File: src/rtl/ser_tx_frame.sv
// Framed serial transmitter: start bit, LSB-first data, optional parity, one or two stop bits.
// Every bit is held for BAUD_DIV+1 clocks; a word is accepted over a VALID/READY handshake.
module ser_tx_frame #(
  parameter int unsigned DATA_W = 8,
  parameter int unsigned DIV_W  = 8
) (
  input  logic              CLK,
  input  logic              RST,
  input  logic              VALID,
  output logic              READY,
  input  logic [DATA_W-1:0] DATA_IN,
  input  logic [1:0]        PARITY_MODE,
  input  logic              STOP2,
  input  logic [DIV_W-1:0]  BAUD_DIV,
  output logic              TXD,
  output logic              BUSY,
  output logic              DONE
);

  localparam int unsigned CNT_W = $clog2(DATA_W + 1);
  localparam logic [CNT_W-1:0] LAST_BIT = CNT_W'(DATA_W - 1);

  typedef enum logic [2:0] {
    S_IDLE,
    S_START,
    S_DATA,
    S_PARITY,
    S_STOP
  } state_t;

  state_t             state_q, state_d;
  logic [DATA_W-1:0]  data_q, data_d;
  logic               par_bit_q, par_bit_d;
  logic               par_en_q, par_en_d;
  logic               stop2_q, stop2_d;
  logic [DIV_W-1:0]   div_lim_q, div_lim_d;
  logic [DIV_W-1:0]   div_cnt_q, div_cnt_d;
  logic [CNT_W-1:0]   bit_cnt_q, bit_cnt_d;
  logic               txd_q, txd_d;
  logic               ready_q, ready_d;
  logic               busy_q, busy_d;
  logic               done_q, done_d;
  logic               bit_end;

  always_ff @(posedge CLK or posedge RST) begin
    if (RST) begin
      state_q   <= S_IDLE;
      data_q    <= '0;
      par_bit_q <= 1'b0;
      par_en_q  <= 1'b0;
      stop2_q   <= 1'b0;
      div_lim_q <= '0;
      div_cnt_q <= '0;
      bit_cnt_q <= '0;
      txd_q     <= 1'b1;
      ready_q   <= 1'b1;
      busy_q    <= 1'b0;
      done_q    <= 1'b0;
    end else begin
      state_q   <= state_d;
      data_q    <= data_d;
      par_bit_q <= par_bit_d;
      par_en_q  <= par_en_d;
      stop2_q   <= stop2_d;
      div_lim_q <= div_lim_d;
      div_cnt_q <= div_cnt_d;
      bit_cnt_q <= bit_cnt_d;
      txd_q     <= txd_d;
      ready_q   <= ready_d;
      busy_q    <= busy_d;
      done_q    <= done_d;
    end
  end

  // Next-state logic; TXD is computed one cycle ahead so the line itself is a flop.
  always_comb begin
    state_d   = state_q;
    data_d    = data_q;
    par_bit_d = par_bit_q;
    par_en_d  = par_en_q;
    stop2_d   = stop2_q;
    div_lim_d = div_lim_q;
    div_cnt_d = div_cnt_q;
    bit_cnt_d = bit_cnt_q;
    txd_d     = txd_q;
    ready_d   = ready_q;
    busy_d    = busy_q;
    done_d    = 1'b0;
    bit_end   = (div_cnt_q == div_lim_q);

    // Divider wraps at the latched limit, so an all-ones limit never overflows.
    if (state_q != S_IDLE) begin
      div_cnt_d = bit_end ? '0 : div_cnt_q + DIV_W'(1);
    end

    case (state_q)
      S_IDLE: begin
        txd_d   = 1'b1;
        ready_d = 1'b1;
        busy_d  = 1'b0;
        if (VALID) begin
          data_d    = DATA_IN;
          par_en_d  = (PARITY_MODE == 2'b01) || (PARITY_MODE == 2'b10);
          par_bit_d = (PARITY_MODE == 2'b01) ? ~^DATA_IN : ^DATA_IN;
          stop2_d   = STOP2;
          div_lim_d = BAUD_DIV;
          div_cnt_d = '0;
          bit_cnt_d = '0;
          txd_d     = 1'b0;
          ready_d   = 1'b0;
          busy_d    = 1'b1;
          state_d   = S_START;
        end
      end

      S_START: begin
        if (bit_end) begin
          txd_d     = data_q[0];
          bit_cnt_d = '0;
          state_d   = S_DATA;
        end
      end

      S_DATA: begin
        if (bit_end) begin
          if (bit_cnt_q == LAST_BIT) begin
            bit_cnt_d = '0;
            if (par_en_q) begin
              txd_d   = par_bit_q;
              state_d = S_PARITY;
            end else begin
              txd_d   = 1'b1;
              state_d = S_STOP;
            end
          end else begin
            // Shift register keeps the current bit at position 0.
            bit_cnt_d = bit_cnt_q + CNT_W'(1);
            data_d    = data_q >> 1;
            txd_d     = data_d[0];
          end
        end
      end

      S_PARITY: begin
        if (bit_end) begin
          txd_d     = 1'b1;
          bit_cnt_d = '0;
          state_d   = S_STOP;
        end
      end

      S_STOP: begin
        if (bit_end) begin
          if (stop2_q && (bit_cnt_q == '0)) begin
            bit_cnt_d = CNT_W'(1);
          end else begin
            bit_cnt_d = '0;
            txd_d     = 1'b1;
            ready_d   = 1'b1;
            busy_d    = 1'b0;
            done_d    = 1'b1;
            state_d   = S_IDLE;
          end
        end
      end

      default: begin
        txd_d   = 1'b1;
        ready_d = 1'b1;
        busy_d  = 1'b0;
        state_d = S_IDLE;
      end
    endcase
  end

  assign TXD   = txd_q;
  assign READY = ready_q;
  assign BUSY  = busy_q;
  assign DONE  = done_q;

endmodule

File: config.mk
export PLATFORM = asap7
export DESIGN_NAME = ser_tx_frame
export DESIGN_NICKNAME = d
export VERILOG_FILES = /design/src/rtl/ser_tx_frame.sv
export SDC_FILE = /design/constraint.sdc
export NUM_CORES = 1
export LEC_CHECK = 0
export BUFFER_PORTS_ARGS = -buffer_cell BUFx2_ASAP7_75t_R
export CAP_MARGIN = 10
export CORE_MARGIN = 2.5
export CORE_UTILIZATION = 61
export CORNER = BC
export CTS_BUF_LIST = BUFx4_ASAP7_75t_R
export CTS_CLUSTER_SIZE = 28
export DETAILED_ROUTE_END_ITERATION = 6
export GPL_TIMING_DRIVEN = 1
export PLACE_DENSITY_LB_ADDON = 0.2
export REMOVE_ABC_BUFFERS = 1
export SETUP_SLACK_MARGIN = 2.0
export SLEW_MARGIN = 20
export SYNTH_ARGS = -nofsm -noshare
export SYNTH_HDL_FRONTEND = slang
export SYNTH_SLANG_ARGS = --single-unit
export TNS_END_PERCENT = 30
File: constraint.sdc
# times in ps, capacitances in fF
create_clock -name CLK -period 240 [get_ports CLK]
set_input_delay 12 -clock CLK [delete_from_list [all_inputs] [get_ports CLK]]
set_output_delay 12 -clock CLK [all_outputs]
set_load 0.5 [all_outputs]
==> impl_summary.md, run 1 <==
Status
The run finished with clean final reports.

Finish
After filler insertion, the fill cell instance count of the layout stands at 246. From synthesis to final layout, the design area changed by 22.9%. The antenna diode count is 0. The sequential cell area is 14.4 um^2. The most common cell after layout, fill and taps aside is BUFx2. The net count of the finished layout is 348. In the layout the commonest cells are BUFx2, DFFASRHQNx1, TIEHIx1, INVx1, NAND2x1. The area occupied by multi-input gates is 16.7 um^2. The post-route netlist has 37.9% of its cells at a drive strength greater than 1.

Logic synthesis
The synthesis warning total is 1. In this run, synthesis produced a sequential element count of 38. The distinct cell type count of the synthesized netlist is 34. After synthesis, the largest area contributor takes up 43.2% of total cell area. Sequential cells were found to cover 43.2% of the synthesized design area. By area the synthesized netlist is led by DFFASRHQNx1, NAND2x1, OA21x2. The most used flip-flop cell after synthesis is DFFASRHQNx1. The netlist area before placement is 33.4 um^2. Counting every instance in the synthesized netlist gives 229. The library cell occupying the most area in the post-synthesis netlist is DFFASRHQNx1. The share of synthesized flip-flops with an asynchronous set or reset is 100%.

The mean post-synth cell area is 0.146 um^2.

Pwr
The portion of total power attributed to the clock network is 13.7%. The portion of total power attributed to combinational logic is 42.5%. The internal power is 682 uW. The switching power as a share of total power is 33.9%. For this design the total switching power over the nets is 350 uW.

The leakage power figure is 21.6 nW. The maximum vdd drop is 5.60 mV. The total power consumption of the routed design is 1.03 mW. The areal power density over the cells is 25,200 nW/um^2.

Per report_power, the sequential group accounts for 43.8% of the total.

Clock network
In this run the clock root is driven by a BUFx4. Clock tree synthesis found a total of 38 sinks. The number of clock buffers added by TritonCTS is 5. TritonCTS built the clock tree.

The maximum number of buffers from clock root to sink is 2. Clock-pin slew was measured on the worst setup and hold paths at 17 ps. The H-tree was split into 2 levels. The clock latency at the later pin of the worst-skew pair is 42 ps.

Critical path
The slowest stage of the critical path is the DFFASRHQNx1 cell. The highest net fanout along the worst path is 20. The depth of the worst register-to-register path is 5. The worst-case register-to-register setup slack is 22 ps. STA puts the critical path data required time at 269 ps. Grouping stages by cell kind, the critical path spends the most delay in simple AND/OR/NAND/NOR gates. The worst path buffer plus inverter count is 1. The launching point of the worst reg2reg path is state_q[0]. The worst setup path is launched from a flop. The most critical setup path has its startpoint at state_q[0].

STA classifies the critical path endpoint as a flop. The cell repeated most along the worst path is NAND2x1. In this design, the stage delay of the slowest critical-path cell is 63 ps. The critical path data arrival time is 247 ps. Traced cell by cell, the critical path runs through AND3x1 -> NAND2x1 -> BUFx6f -> NAND2x1 -> OA21x2. The worst setup path is of the reg2reg kind. The destination of the worst register-to-register timing path is div_lim_q[5].

STA
The worst pin sits at a relative slew slack of 57.0%. In the final timing run, aggregate negative setup slack is 0 ps. The count of endpoints failing hold in the final timing report came to 0.

The worst path needs 218 ps of the cycle, external delays included. Static timing analysis puts the maximum clock frequency at 4590 MHz. The max-slew violation count came to 0.

Setup repair after global routing left no endpoint under its margin. In the post-route analysis, the smallest setup slack over all paths is 22.2 ps. Setup violations remaining at the end of the flow were counted as 0. The post-route clock period utilization is 90.7%. For the pin with the worst max-slew slack, the measured transition is 138 ps.

The largest clock skew in the final design is 3.49 ps.

Place
Before CTS, the worst setup slack after placement is 30.9 ps. Detailed placement finished with a half-perimeter wire length of 490 um. The routability congestion estimate is 0.565.

The count of buffers added on input and output ports is 25.

Drt
In the detailed route, the total length drawn on M4 is 78 um. Wire segments on M3 add up to 348 um in the final route. The top layer reached by signal wires is M5.

The final wirelength is 665 um. Using the TritonRoute via totals, the vias-per-cell ratio works out to 6.50. The number of remaining DRC errors is 0.

Once detail routing completed, the nets flagged for antenna violations numbered 0. The detailed-router iteration count before antenna repair is 4. The routed length on M2 is 214 um. After detailed routing, the average wire length per cell comes to 1.75 um. The number of design-rule violations left by the first detailed-router iteration is 99.

The total via count in the routed design is 2,462.

Floorplanning
In this run the count of I/O pins placed on the die edge is 26. The area enclosed by the die boundary is 154 um^2. The count of standard-cell rows is 26. The floorplan step set the die height to 12.4 um. The width of the die is 12.4 um. The initial cell density of the core is 64.7%. In this run the standard cell core region covers 51.6 um^2.

Min path
The number of cells on the worst hold path is 4. For hold timing, the worst endpoint is data_q[5]. The start point of the worst hold path is DATA_IN[5]. The class of the tightest hold or removal check is in2reg.

Run
Max-cap violations in this run came to 0.

Global routing
Entering global routing, the biggest net connects 21 pins. The first global-routing pass estimated 1060 um of wire. The via count of the first global-routing pass was 2,258.

For this run the aggregate overflow at the end of global routing stands at 0. The aggregate global-route resource usage is 5.37%.
-- routing by layer --
| layer | GRT usage (%) | up-vias |
|---|---|---|
| M7 | 0 | - |
| M6 | 0 | 0 |
| M5 | 1.93 | 0 |
| M4 | 2.33 | 23 |
| M3 | 11.1 | 166 |
| M2 | 10.8 | 1331 |
| M1 | - | 942 |
-- worst min-delay path, stage by stage --
cell and delay (ps):
BUFx2 10, BUFx2 15, OAI22x1 10, AOI22x1 8
-- Yosys cell counts (4+ instances only) --
cell / count
DFFASRHQNx1: 38
INVx1: 28
NAND2x1: 21
AO21x1: 18
OA21x2: 18
AND3x1: 12
XOR2x2: 10
NOR2x1: 8
XNOR2x2: 8
AND2x2: 7
AOI22x1: 7
OAI22x1: 7
AO32x1: 6
OR3x1: 5
BUFx2: 4
-- cell families (layout without fill, tap and decap cells) --
group	count (synthesis)	after routing	share of synthesized area [%]
AOI/OAI and AO/OA	66	66	22.5
DFF	38	38	43.2
buffers and inverters	38	99	6.55
other	1	38	0.131
xor gates and xnor gates	18	18	8.65
and+or+nand+nor	68	68	19.0
-- repair_timing --
item | in CTS | in global routing
hold buffers | 32 | 0
setup buffers | 0 | 0
endpoints found under the hold margin | 17 | 0
gates resized for setup | 0 | 0
-- final cells by class --
| class | count | share of cell area [%] |
|---|---|---|
| multi-input combinational | 152 | 40.8 |
| timing repair buffer | 63 | 11.6 |
| tap | 52 | 3.70 |
| sequential | 38 | 35.1 |
| clock inverter | 2 | 0.284 |
| tie | 38 | 4.05 |
| inverter | 28 | 2.99 |
| clock buffer | 6 | 1.49 |
-- flip-flops by register name, summed over array words and instances, names as in the netlist --
| register | count |
|---|---|
| READY | 1 |
| data_q | 8 |
| DONE | 1 |
| par_bit_q | 1 |
| stop2_q | 1 |
| par_en_q | 1 |
| TXD | 1 |
| bit_cnt_q | 4 |
| state_q | 3 |
| div_lim_q | 8 |
| BUSY | 1 |
| div_cnt_q | 8 |
-- metrics by stage --
| step | hold WS, ps | area [um^2] | util, % | cells |
|---|---|---|---|---|
| 2_1_floorplan | 16.9 | 34.0 | - | 256 |
| 4_1_cts | 0.441 | 41.0 | 79.6 | 379 |
| 5_1_grt | 0.358 | 41.0 | 79.6 | 379 |
| 6_report | 0.549 | 41.0 | 79.6 | 379 |
| 3_5_place_dp | 28.6 | 38.0 | 73.6 | 339 |
| 3_3_place_gp | 28.4 | 38.0 | 73.6 | 339 |
-- worst max path at each step --
stage / end / depth (start not counted)
floorplan: bit_cnt_q[0] / 4
global placement: bit_cnt_q[0] / 5
detailed placement: bit_cnt_q[0] / 5
CTS: bit_cnt_q[0] / 5
global route: div_lim_q[4] / 5
finish: div_lim_q[5] / 5
-- power by group through the flow --
stage | Clock (mW) | Sequential [mW] | Combinational, mW
global route | 0.148 | 0.459 | 0.456
CTS | 0.142 | 0.453 | 0.437
detailed placement | 0 | 0.459 | 0.425
floorplan | 0 | 0.448 | 0.368
global placement | 0 | 0.456 | 0.416
finish | 0.142 | 0.453 | 0.438
No activity file was read; power rests on OpenSTA's default activity.
==> run 2, diff against run 1 <==
CORE_ASPECT_RATIO = 1.5   (was default)
CORE_UTILIZATION = 65   (was 61)
clock period = 280 ps   (was 240 ps; I/O delays follow)
==> run 2 against run 1 <==
Net effect:
- the flow now finishes with violations (negative hold slack)
- via count increased by 0.20%
- critical path depth is the same
- first-iteration DRC count shrank 61%
- final area fell by 0.96%
- die area shrank 2.7%
- setup slack gained 46 ps
- non-clock buffer count down 7
- fmax up 2.6%
- global-route usage rose by 0.25 points
- wire length up 3.3%
- cell count increased by 0.26%
- critical endpoint is now data_q[7]
==> impl_summary.md, run 2 (same netlist as run 1, synthesis figures left out) <==
Pwr
The leakage power figure is 21.0 nW (-2.7%). The areal power density over the cells is 21,400 nW/um^2 (-15%). The maximum vdd drop was 11.0 mV (+96%).

Critical path
The element type at the critical path end is a flop. Counting stages on the worst path, the most repeated cell is AO21x1. The stage delay of the slowest cell on the critical path was 67 ps (+4 ps). The slowest cell on the critical path is DFFASRHQNx1. The worst setup path is launched from a flop. The signal on the critical path passes through INVx1 -> OA211x2 -> AO21x1 -> OAI21x1 -> AO21x1. The data required time at the worst endpoint is 309 ps (+39 ps).

The highest net fanout along the worst path is 10 (-50%). The critical path data arrival time is 241 ps (-6 ps). The critical path is of the reg2reg type.

Min path
The class of the tightest hold or removal check is in2async.

Clock network
The number of levels in the clock H-tree was 2 (unchanged). The clock latency at the later pin of the worst-skew pair is 41 ps (about the same). The library cell used as clock root buffer is BUFx4. The clock-pin slew of the registers on the worst-case setup and hold paths was 16 ps (about the same). The maximum number of buffers from clock root to sink is 2 (unchanged). The total setup buffers inserted after CTS came to 0 (unchanged). The clock tree from TritonCTS is done.

The TritonCTS sink count is 38 (unchanged). The number of buffers added by the clock tree synthesis step is 5 (unchanged).

Finish
The area growth from synthesis to layout is 21.7%. Leaving out fill and tap cells, the most frequent cells in the layout are BUFx2, DFFASRHQNx1, TIEHIx1, INVx1, NAND2x1. The number of nets in the layout was 341 (-2.0%). The fraction of layout instances using a drive strength above 1 is 36.2% (-1.8 points). The largest registers in the layout are data_q: 8 flops, div_cnt_q: 8 flops, div_lim_q: 8 flops.

The library cell used most frequently in the layout, excluding fill and tap cells, is BUFx2. The antenna diode count is 0 (unchanged). The final non-filler cell area was 40.6 um^2 (-0.96%).

The post-layout utilization of the core is 84.0% (+4.4 points).

Drt
The via density per instance was 6.49 (about the same). The detailed-router iteration count before antenna repair is 4 (unchanged). The number of design-rule violations left by the first detailed-router iteration is 39 (-61%). The total via count in the routed design came to 2,467 (+0.20%).

The number of remaining DRC errors is 0 (unchanged). The routed length on M2 is 195 um (-8.9%). The length of routed M3 wiring is 385 um (+11%). The final wirelength is 687 um (+3.3%). The per-cell routed wire length is 1.81 um (+3.0%).

The number of routed nets with antenna violations is 0 (unchanged). The detailed-routed wire length on M4 is 82 um (+5.1%).

STA
The count of endpoints failing hold in the final timing report is 3 (+3). The worst max-slew margin expressed relative to the limit was 61.7% (+4.7 points). The maximum clock frequency was 4710 MHz (+2.6%).

The max-slew violation count was 0 (unchanged). The largest clock skew in the final design was 2.29 ps (-1.21 ps). The final-layout setup total negative slack is 0 ps (unchanged).

The minimum clock period is 212 ps (-5.60 ps). The post-route worst hold slack is -0.567 ps (-1.12 ps). Setup repair after global routing left no endpoint under its margin. The total of endpoints with negative setup slack in the final report came to 0 (unchanged). The post-route clock period utilization came to 75.8% (-15 points). The slew of the pin with the lowest slew margin is 122 ps (-15.1 ps).

Floorplanning
The initial cell density of the core is 69.0% (+4.3 points). The number of placed I/O pins is 26 (unchanged). The count of standard-cell rows is 31 (+19%).

The standard cell core area is 48.4 um^2 (-6.2%). The area enclosed by the die boundary was 149 um^2 (-2.7%). The die span in y was 13.8 um (+11%).

The width of the die is 10.9 um (-12%).

Place
The number of port buffers is 25 (unchanged). The routability congestion estimate is 0.531 (-6.0%). The placement-stage cell area is 38.2 um^2 (+0.54%). The total half-perimeter wirelength after legalization and detailed placement is 505 um (+3.2%).

Global routing
The remaining global-route overflow is 0 (unchanged). The first-pass GRT wire length came to 1110 um (+4.1%). The aggregate global-route resource usage came to 5.62% (+0.25 points). The largest net degree at the start of global routing was 21 (unchanged). The via count of the first global-routing pass was 2,326 (+3.0%).

Status
The flow ran to the end, but the final reports show violations. The checks that failed: negative hold slack.

Run
The reported max-cap violation count is 0 (unchanged).
==> run 2: cell count changes in the layout (fill, tap and decap cells not counted), sizes merged <==
cell  change
BUF       -8
INV       -1
==> run 2: worst paths after layout <==
path / from / end / slack [ps] / cells after the start
hold / removal: RST / div_cnt_q[4] / -0.6 / 2
setup / recovery: state_q[1] / data_q[7] / 68 / 5
min in group CLK: DATA_IN[3] / data_q[3] / 1 / 4
hold reg to reg: BUSY / BUSY / 38 / 1
max in group asynchronous: RST / state_q[1] / 214 / 3
setup reg to reg: state_q[1] / data_q[7] / 68 / 5
==> run 2: critical path: cells and delay by family (launching register included) <==
family	cells	cell delay [ps]
compound gates	4	105
buf+inv	1	24
flops	1	67
==> run 2: per-stage QoR <==
| step | std cells | total power, mW | hold WS [ps] | setup slack (ps) |
|---|---|---|---|---|
| final | 380 | 0.871 | -0.567 | 67.8 |
| after global routing | 380 | 0.897 | 1.27 | 62.1 |
| after CTS | 380 | 0.868 | 0.221 | 70.6 |
| after detailed placement | 348 | 0.755 | 30.6 | 74.6 |
| after global placement | 348 | 0.750 | 30.5 | 75.1 |
| after floorplan | 256 | 0.700 | 18.9 | 47.9 |
==> run 2: timing repair <==
action | 4_1_cts | 5_1_grt
hold buffers | 26 | 0
gates resized for setup | 0 | 0
hold endpoints to repair | 17 | 0
endpoints found under the setup margin | 0 | 0
==> run 2: where the power goes <==
part / total (mW) / switching, mW / internal [mW]
sequential: 0.391 / 0.0853 / 0.306
clock: 0.107 / 0.0633 / 0.0441
combinational: 0.372 / 0.148 / 0.224
==> run 2: area by class of cell <==
| class | count | area [um^2] |
|---|---|---|
| well taps | 62 | 1.81 |
| repair buffers | 56 | 4.21 |
| clock inverters | 1 | 0.0583 |
| multi-input cells | 152 | 16.7 |
| fillers | 228 | 7.74 |
| tie cells | 38 | 1.66 |
| inverters | 28 | 1.22 |
| clock buffers | 5 | 0.510 |
| flip-flops and latches | 38 | 14.4 |
==> run 2: per-layer routing <==
layer  share of wire [%]  track usage (%)  vias to the layer above
M6                     0                0                        0
M5                   3.3             1.86                        0
M7                     0                0                        -
M1                     -                -                      926
M2                    28             10.2                     1328
M3                    56             12.9                      189
M4                    12             2.00                       24
==> run 3, diff against run 2 <==
ABC_AREA = 1   (was default)
CORE_UTILIZATION = 56   (was 65)
clock period = 180 ps   (was 280 ps; I/O delays follow)
==> run 3 against run 2 <==
Net effect:
- the flow finishes with violations (negative setup slack)
- register-to-register slack worse by 74 ps
- fmax is 14% higher
- hold slack better by 0.70 ps
- core utilization is 5.5 points lower
- critical path depth is 3 higher
- clock power is 64% higher
- non-clock buffer count is 54 higher
- sequential power is 49% higher
- sequential cell count stayed put
- via count is 13% higher
- wire length is 16% higher
- critical path type unchanged
- highest routed layer unchanged
==> impl_summary.md, run 3 <==
Status
The run finished, with violations left. The final reports fail on negative setup slack.

Clock network
The TritonCTS sink count was 38 (unchanged). The maximum number of buffers from clock root to sink came to 2 (unchanged). The number of levels in the clock H-tree is 2 (unchanged). The clock latency at the later pin of the worst-skew pair came to 42 ps (about the same). The clock-pin slew of the registers on the worst-case setup and hold paths came to 17 ps (+2 ps). The number of buffers added by the clock tree synthesis step came to 5 (unchanged). The tree is rooted in a BUFx4. The clock tree from TritonCTS is done.

STA
The minimum clock period was 186 ps (-26.3 ps). The worst setup slack after layout is -5.92 ps (-73.7 ps). The post-route clock period utilization is 103% (+28 points). The maximum clock frequency was 5380 MHz (+14%). The largest clock skew in the final design is 2.36 ps (+0.0755 ps). The count of endpoints failing hold in the final timing report is 0 (-3).

Setup repair after global routing could not meet its margin everywhere. The max-slew violation count is 0 (unchanged). The worst max-slew margin expressed relative to the limit was 66.0% (+4.3 points).

The slew of the pin with the lowest slew margin was 109 ps (-13.7 ps). The total of endpoints with negative setup slack in the final report came to 16 (+16).

Floorplanning
The area enclosed by the die boundary is 178 um^2 (+19%). The die span in y is 15.2 um (+10%). The standard cell core area came to 65.1 um^2 (+35%). The width of the die is 11.8 um (+8.5%).

The count of standard-cell rows is 36 (+16%). The initial cell density of the core is 59.1% (-9.9 points). The number of placed I/O pins is 26 (unchanged).

Global routing
The largest net degree at the start of global routing is 20 (-4.8%). The aggregate global-route resource usage is 5.52% (-0.10 points). The first-pass GRT wire length came to 1280 um (+15%).

The remaining global-route overflow is 0 (unchanged). The via count of the first global-routing pass was 2,835 (+22%).

Finish
The sequential cell area was 14.4 um^2 (unchanged). The final non-filler cell area is 51.1 um^2 (+26%). The area occupied by multi-input gates is 21.3 um^2 (+27%). The fraction of layout instances using a drive strength above 1 was 41.3% (+5.2 points). The number of nets in the layout is 443 (+30%).

Leaving out fill and tap cells, the most frequent cells in the layout are BUFx3, BUFx2, DFFASRHQNx1, TIEHIx1, INVx1. The antenna diode count is 0 (unchanged). The post-layout utilization of the core came to 78.5% (-5.5 points). The final standard cell count with taps included and fillers excluded is 493 (+30%).

Relative to the synthesized area, the layout overhead comes to 32.8%. In the final layout, the registers with the most flip-flops are data_q: 8 flops, div_cnt_q: 8 flops, div_lim_q: 8 flops. The number of fill cells in the layout is 312 (+37%).

Logic synthesis
The post-synthesis sequential element count is 38 (unchanged). The netlist area before placement is 38.5 um^2 (+15%). The count of mapped cells out of synthesis is 278 (+21%). The area share of the leading cell type in the synthesized netlist was 37.4% (-5.7 points). The distinct cell type count of the synthesized netlist is 28 (-18%). The mean post-synth cell area is 0.138 um^2 (-5.0%). The synthesis warning total is 1 (unchanged). Among all flip-flop cells after synthesis, the most frequent one is DFFASRHQNx1. The commonest cells after synthesis are DFFASRHQNx1, INVx1, NAND2x1. The fraction of the yosys area taken by sequential cells is 37.4% (-5.7 points). By area the synthesized netlist is led by DFFASRHQNx1, NAND2x1, OAI21x1. The share of synthesized flip-flops with an asynchronous set or reset is 100% (unchanged).

The most common cell in the synthesized netlist is DFFASRHQNx1. The library cell occupying the most area in the post-synthesis netlist is DFFASRHQNx1.

Critical path
STA classifies the critical path endpoint as a flop. Walking the worst path, the cells encountered are XOR2x2 -> NOR2x2 -> NAND2x2 -> NOR2x2 -> BUFx6f -> OAI21x1 -> OAI21x1 -> NAND2x1. The stage delay of the slowest cell on the critical path was 50 ps (-17 ps). The highest net fanout along the worst path is 4 (-6).

The data required time at the worst endpoint is 209 ps (-100 ps). The kind of critical path is reg2reg. STA classifies the critical path startpoint as a flop. The critical path data arrival time came to 215 ps (-26 ps). For this design, the slowest cell found on the critical path is DFFASRHQNx1.

Drt
The detailed-router iteration count before antenna repair was 4 (unchanged). The number of design-rule violations left by the first detailed-router iteration is 49 (+26%). The number of routed nets with antenna violations is 0 (unchanged). The via density per instance is 5.64 (-13%).

The final wirelength is 794 um (+16%). The number of remaining DRC errors came to 0 (unchanged). The per-cell routed wire length is 1.61 um (-11%). The total via count in the routed design is 2,779 (+13%).

Place
The total placed cells including tap cells is 453 (+30%). The number of port buffers came to 25 (unchanged). The total half-perimeter wirelength after legalization and detailed placement is 624 um (+23%). The routability congestion estimate is 0.536 (+0.83%). The placement-stage cell area was 47.5 um^2 (+25%).

Pwr
The switching power as a share of total power is 45.3% (+11 points). The areal power density over the cells came to 48,900 nW/um^2 (+130%). The internal power is 1.37 mW (+140%). The maximum vdd drop came to 12.1 mV (+10%).

The portion of total power attributed to combinational logic was 69.7% (+27 points). The switching power was 1.13 mW (+280%). The leakage power figure is 28.7 nW (+37%).

The portion of total power attributed to the clock network is 7.1% (-5.2 points). The sequential share of power is 23.3% (-22 points).

Run
The reported max-cap violation count came to 0 (unchanged).

Min path
In this run the worst hold path is classified as in2reg.
## run 3: changes by cell type after synthesis, sizes merged, moves of 6 or more
| cell | previous run | this run |
|---|---|---|
| NOR2 | 9 | 33 |
| NAND2 | 21 | 37 |
| INV | 28 | 39 |
| OAI21 | 3 | 24 |
| AOI22 | 7 | 0 |
| NAND3 | 1 | 7 |
| XOR2 | 10 | 17 |
| OA21 | 18 | 6 |
## run 3: stage by stage
stage	hold WS, ps	setup WS [ps]	TNS [ps]	total power, mW
2_1_floorplan	11.9	-76.0	-1016	1.81
3_3_place_gp	23.8	-3.87	-22.3	2.21
3_5_place_dp	23.9	-5.61	-50.0	2.23
4_1_cts	0.414	-6.10	-40.6	2.44
5_1_grt	0.00167	-11.5	-153	2.58
6_report	0.128	-5.92	-49.5	2.50
## run 3: final cells by class
cell class | count | share of cell area [%]
Tap cell | 72 | 4.11
Sequential cell | 38 | 28.2
Inverter | 39 | 3.51
Tie cell | 38 | 3.25
Clock buffer | 5 | 0.999
Clock inverter | 2 | 0.228
Multi-Input combinational cell | 189 | 41.7
Timing Repair Buffer | 110 | 18.0
## run 3: critical path: cells and delay by family (launching register included)
| kind | cells | cell delay, ps |
|---|---|---|
| AOI/OAI and AO/OA | 2 | 30 |
| xor gates and xnor gates | 1 | 32 |
| buffers and inverters | 1 | 15 |
| DFF | 1 | 50 |
| and+or+nand+nor | 4 | 43 |
## run 3: final timing paths
check	startpoint	end	slack, ps	cells after the start
worst max-delay path	div_lim_q[1]	state_q[1]	-6	8
worst min-delay path	VALID	par_bit_q	0.1	4
worst max register to register	div_lim_q[1]	state_q[1]	-6	8
worst min register to register	par_en_q	par_en_q	43	1
max in group asynchronous	RST	div_cnt_q[3]	119	4
min in group asynchronous	RST	data_q[6]	1	3
## run 3: cell families (layout without fill, tap and decap cells)
family          count (synthesis)  after routing  synth area share [%]
simple gates                   96             96                  24.7
compound gates                 66             66                  18.6
buf+inv                        50            156                  7.84
flops                          38             38                  37.4
xor+xnor                       27             27                  11.3
other cells                     1             38                 0.114
## run 3: routing by layer
layer  GRT usage [%]  vias to the layer above  routed length (um)  share of wire [%]
M1                 -                     1131                   -                  -
M2              9.07                     1509                 231                 29
M3              13.5                      117                 469                 59
M4              1.85                       22                  58                7.3
M5              1.88                        0                  35                4.4
M6                 0                        0                   0                  0
M7                 0                        -                   0                  0
## run 3: power by group through the flow
stage          Sequential (mW)  Clock [mW]  Combinational, mW
4_1_cts                  0.584       0.176               1.68
5_1_grt                  0.590       0.186               1.80
3_3_place_gp             0.591           0               1.62
6_report                 0.581       0.176               1.74
3_5_place_dp             0.592           0               1.64
2_1_floorplan            0.606           0               1.21
## run 3: what timing repair did
item | CTS | global route
hold buffers | 27 | 0
endpoints found under the hold margin | 29 | 0
setup buffers | 2 | 3
endpoints found under the setup margin | 25 | 22
gates cloned | 0 | 1
pin swaps | 11 | 11
gates resized for setup | 5 | 8
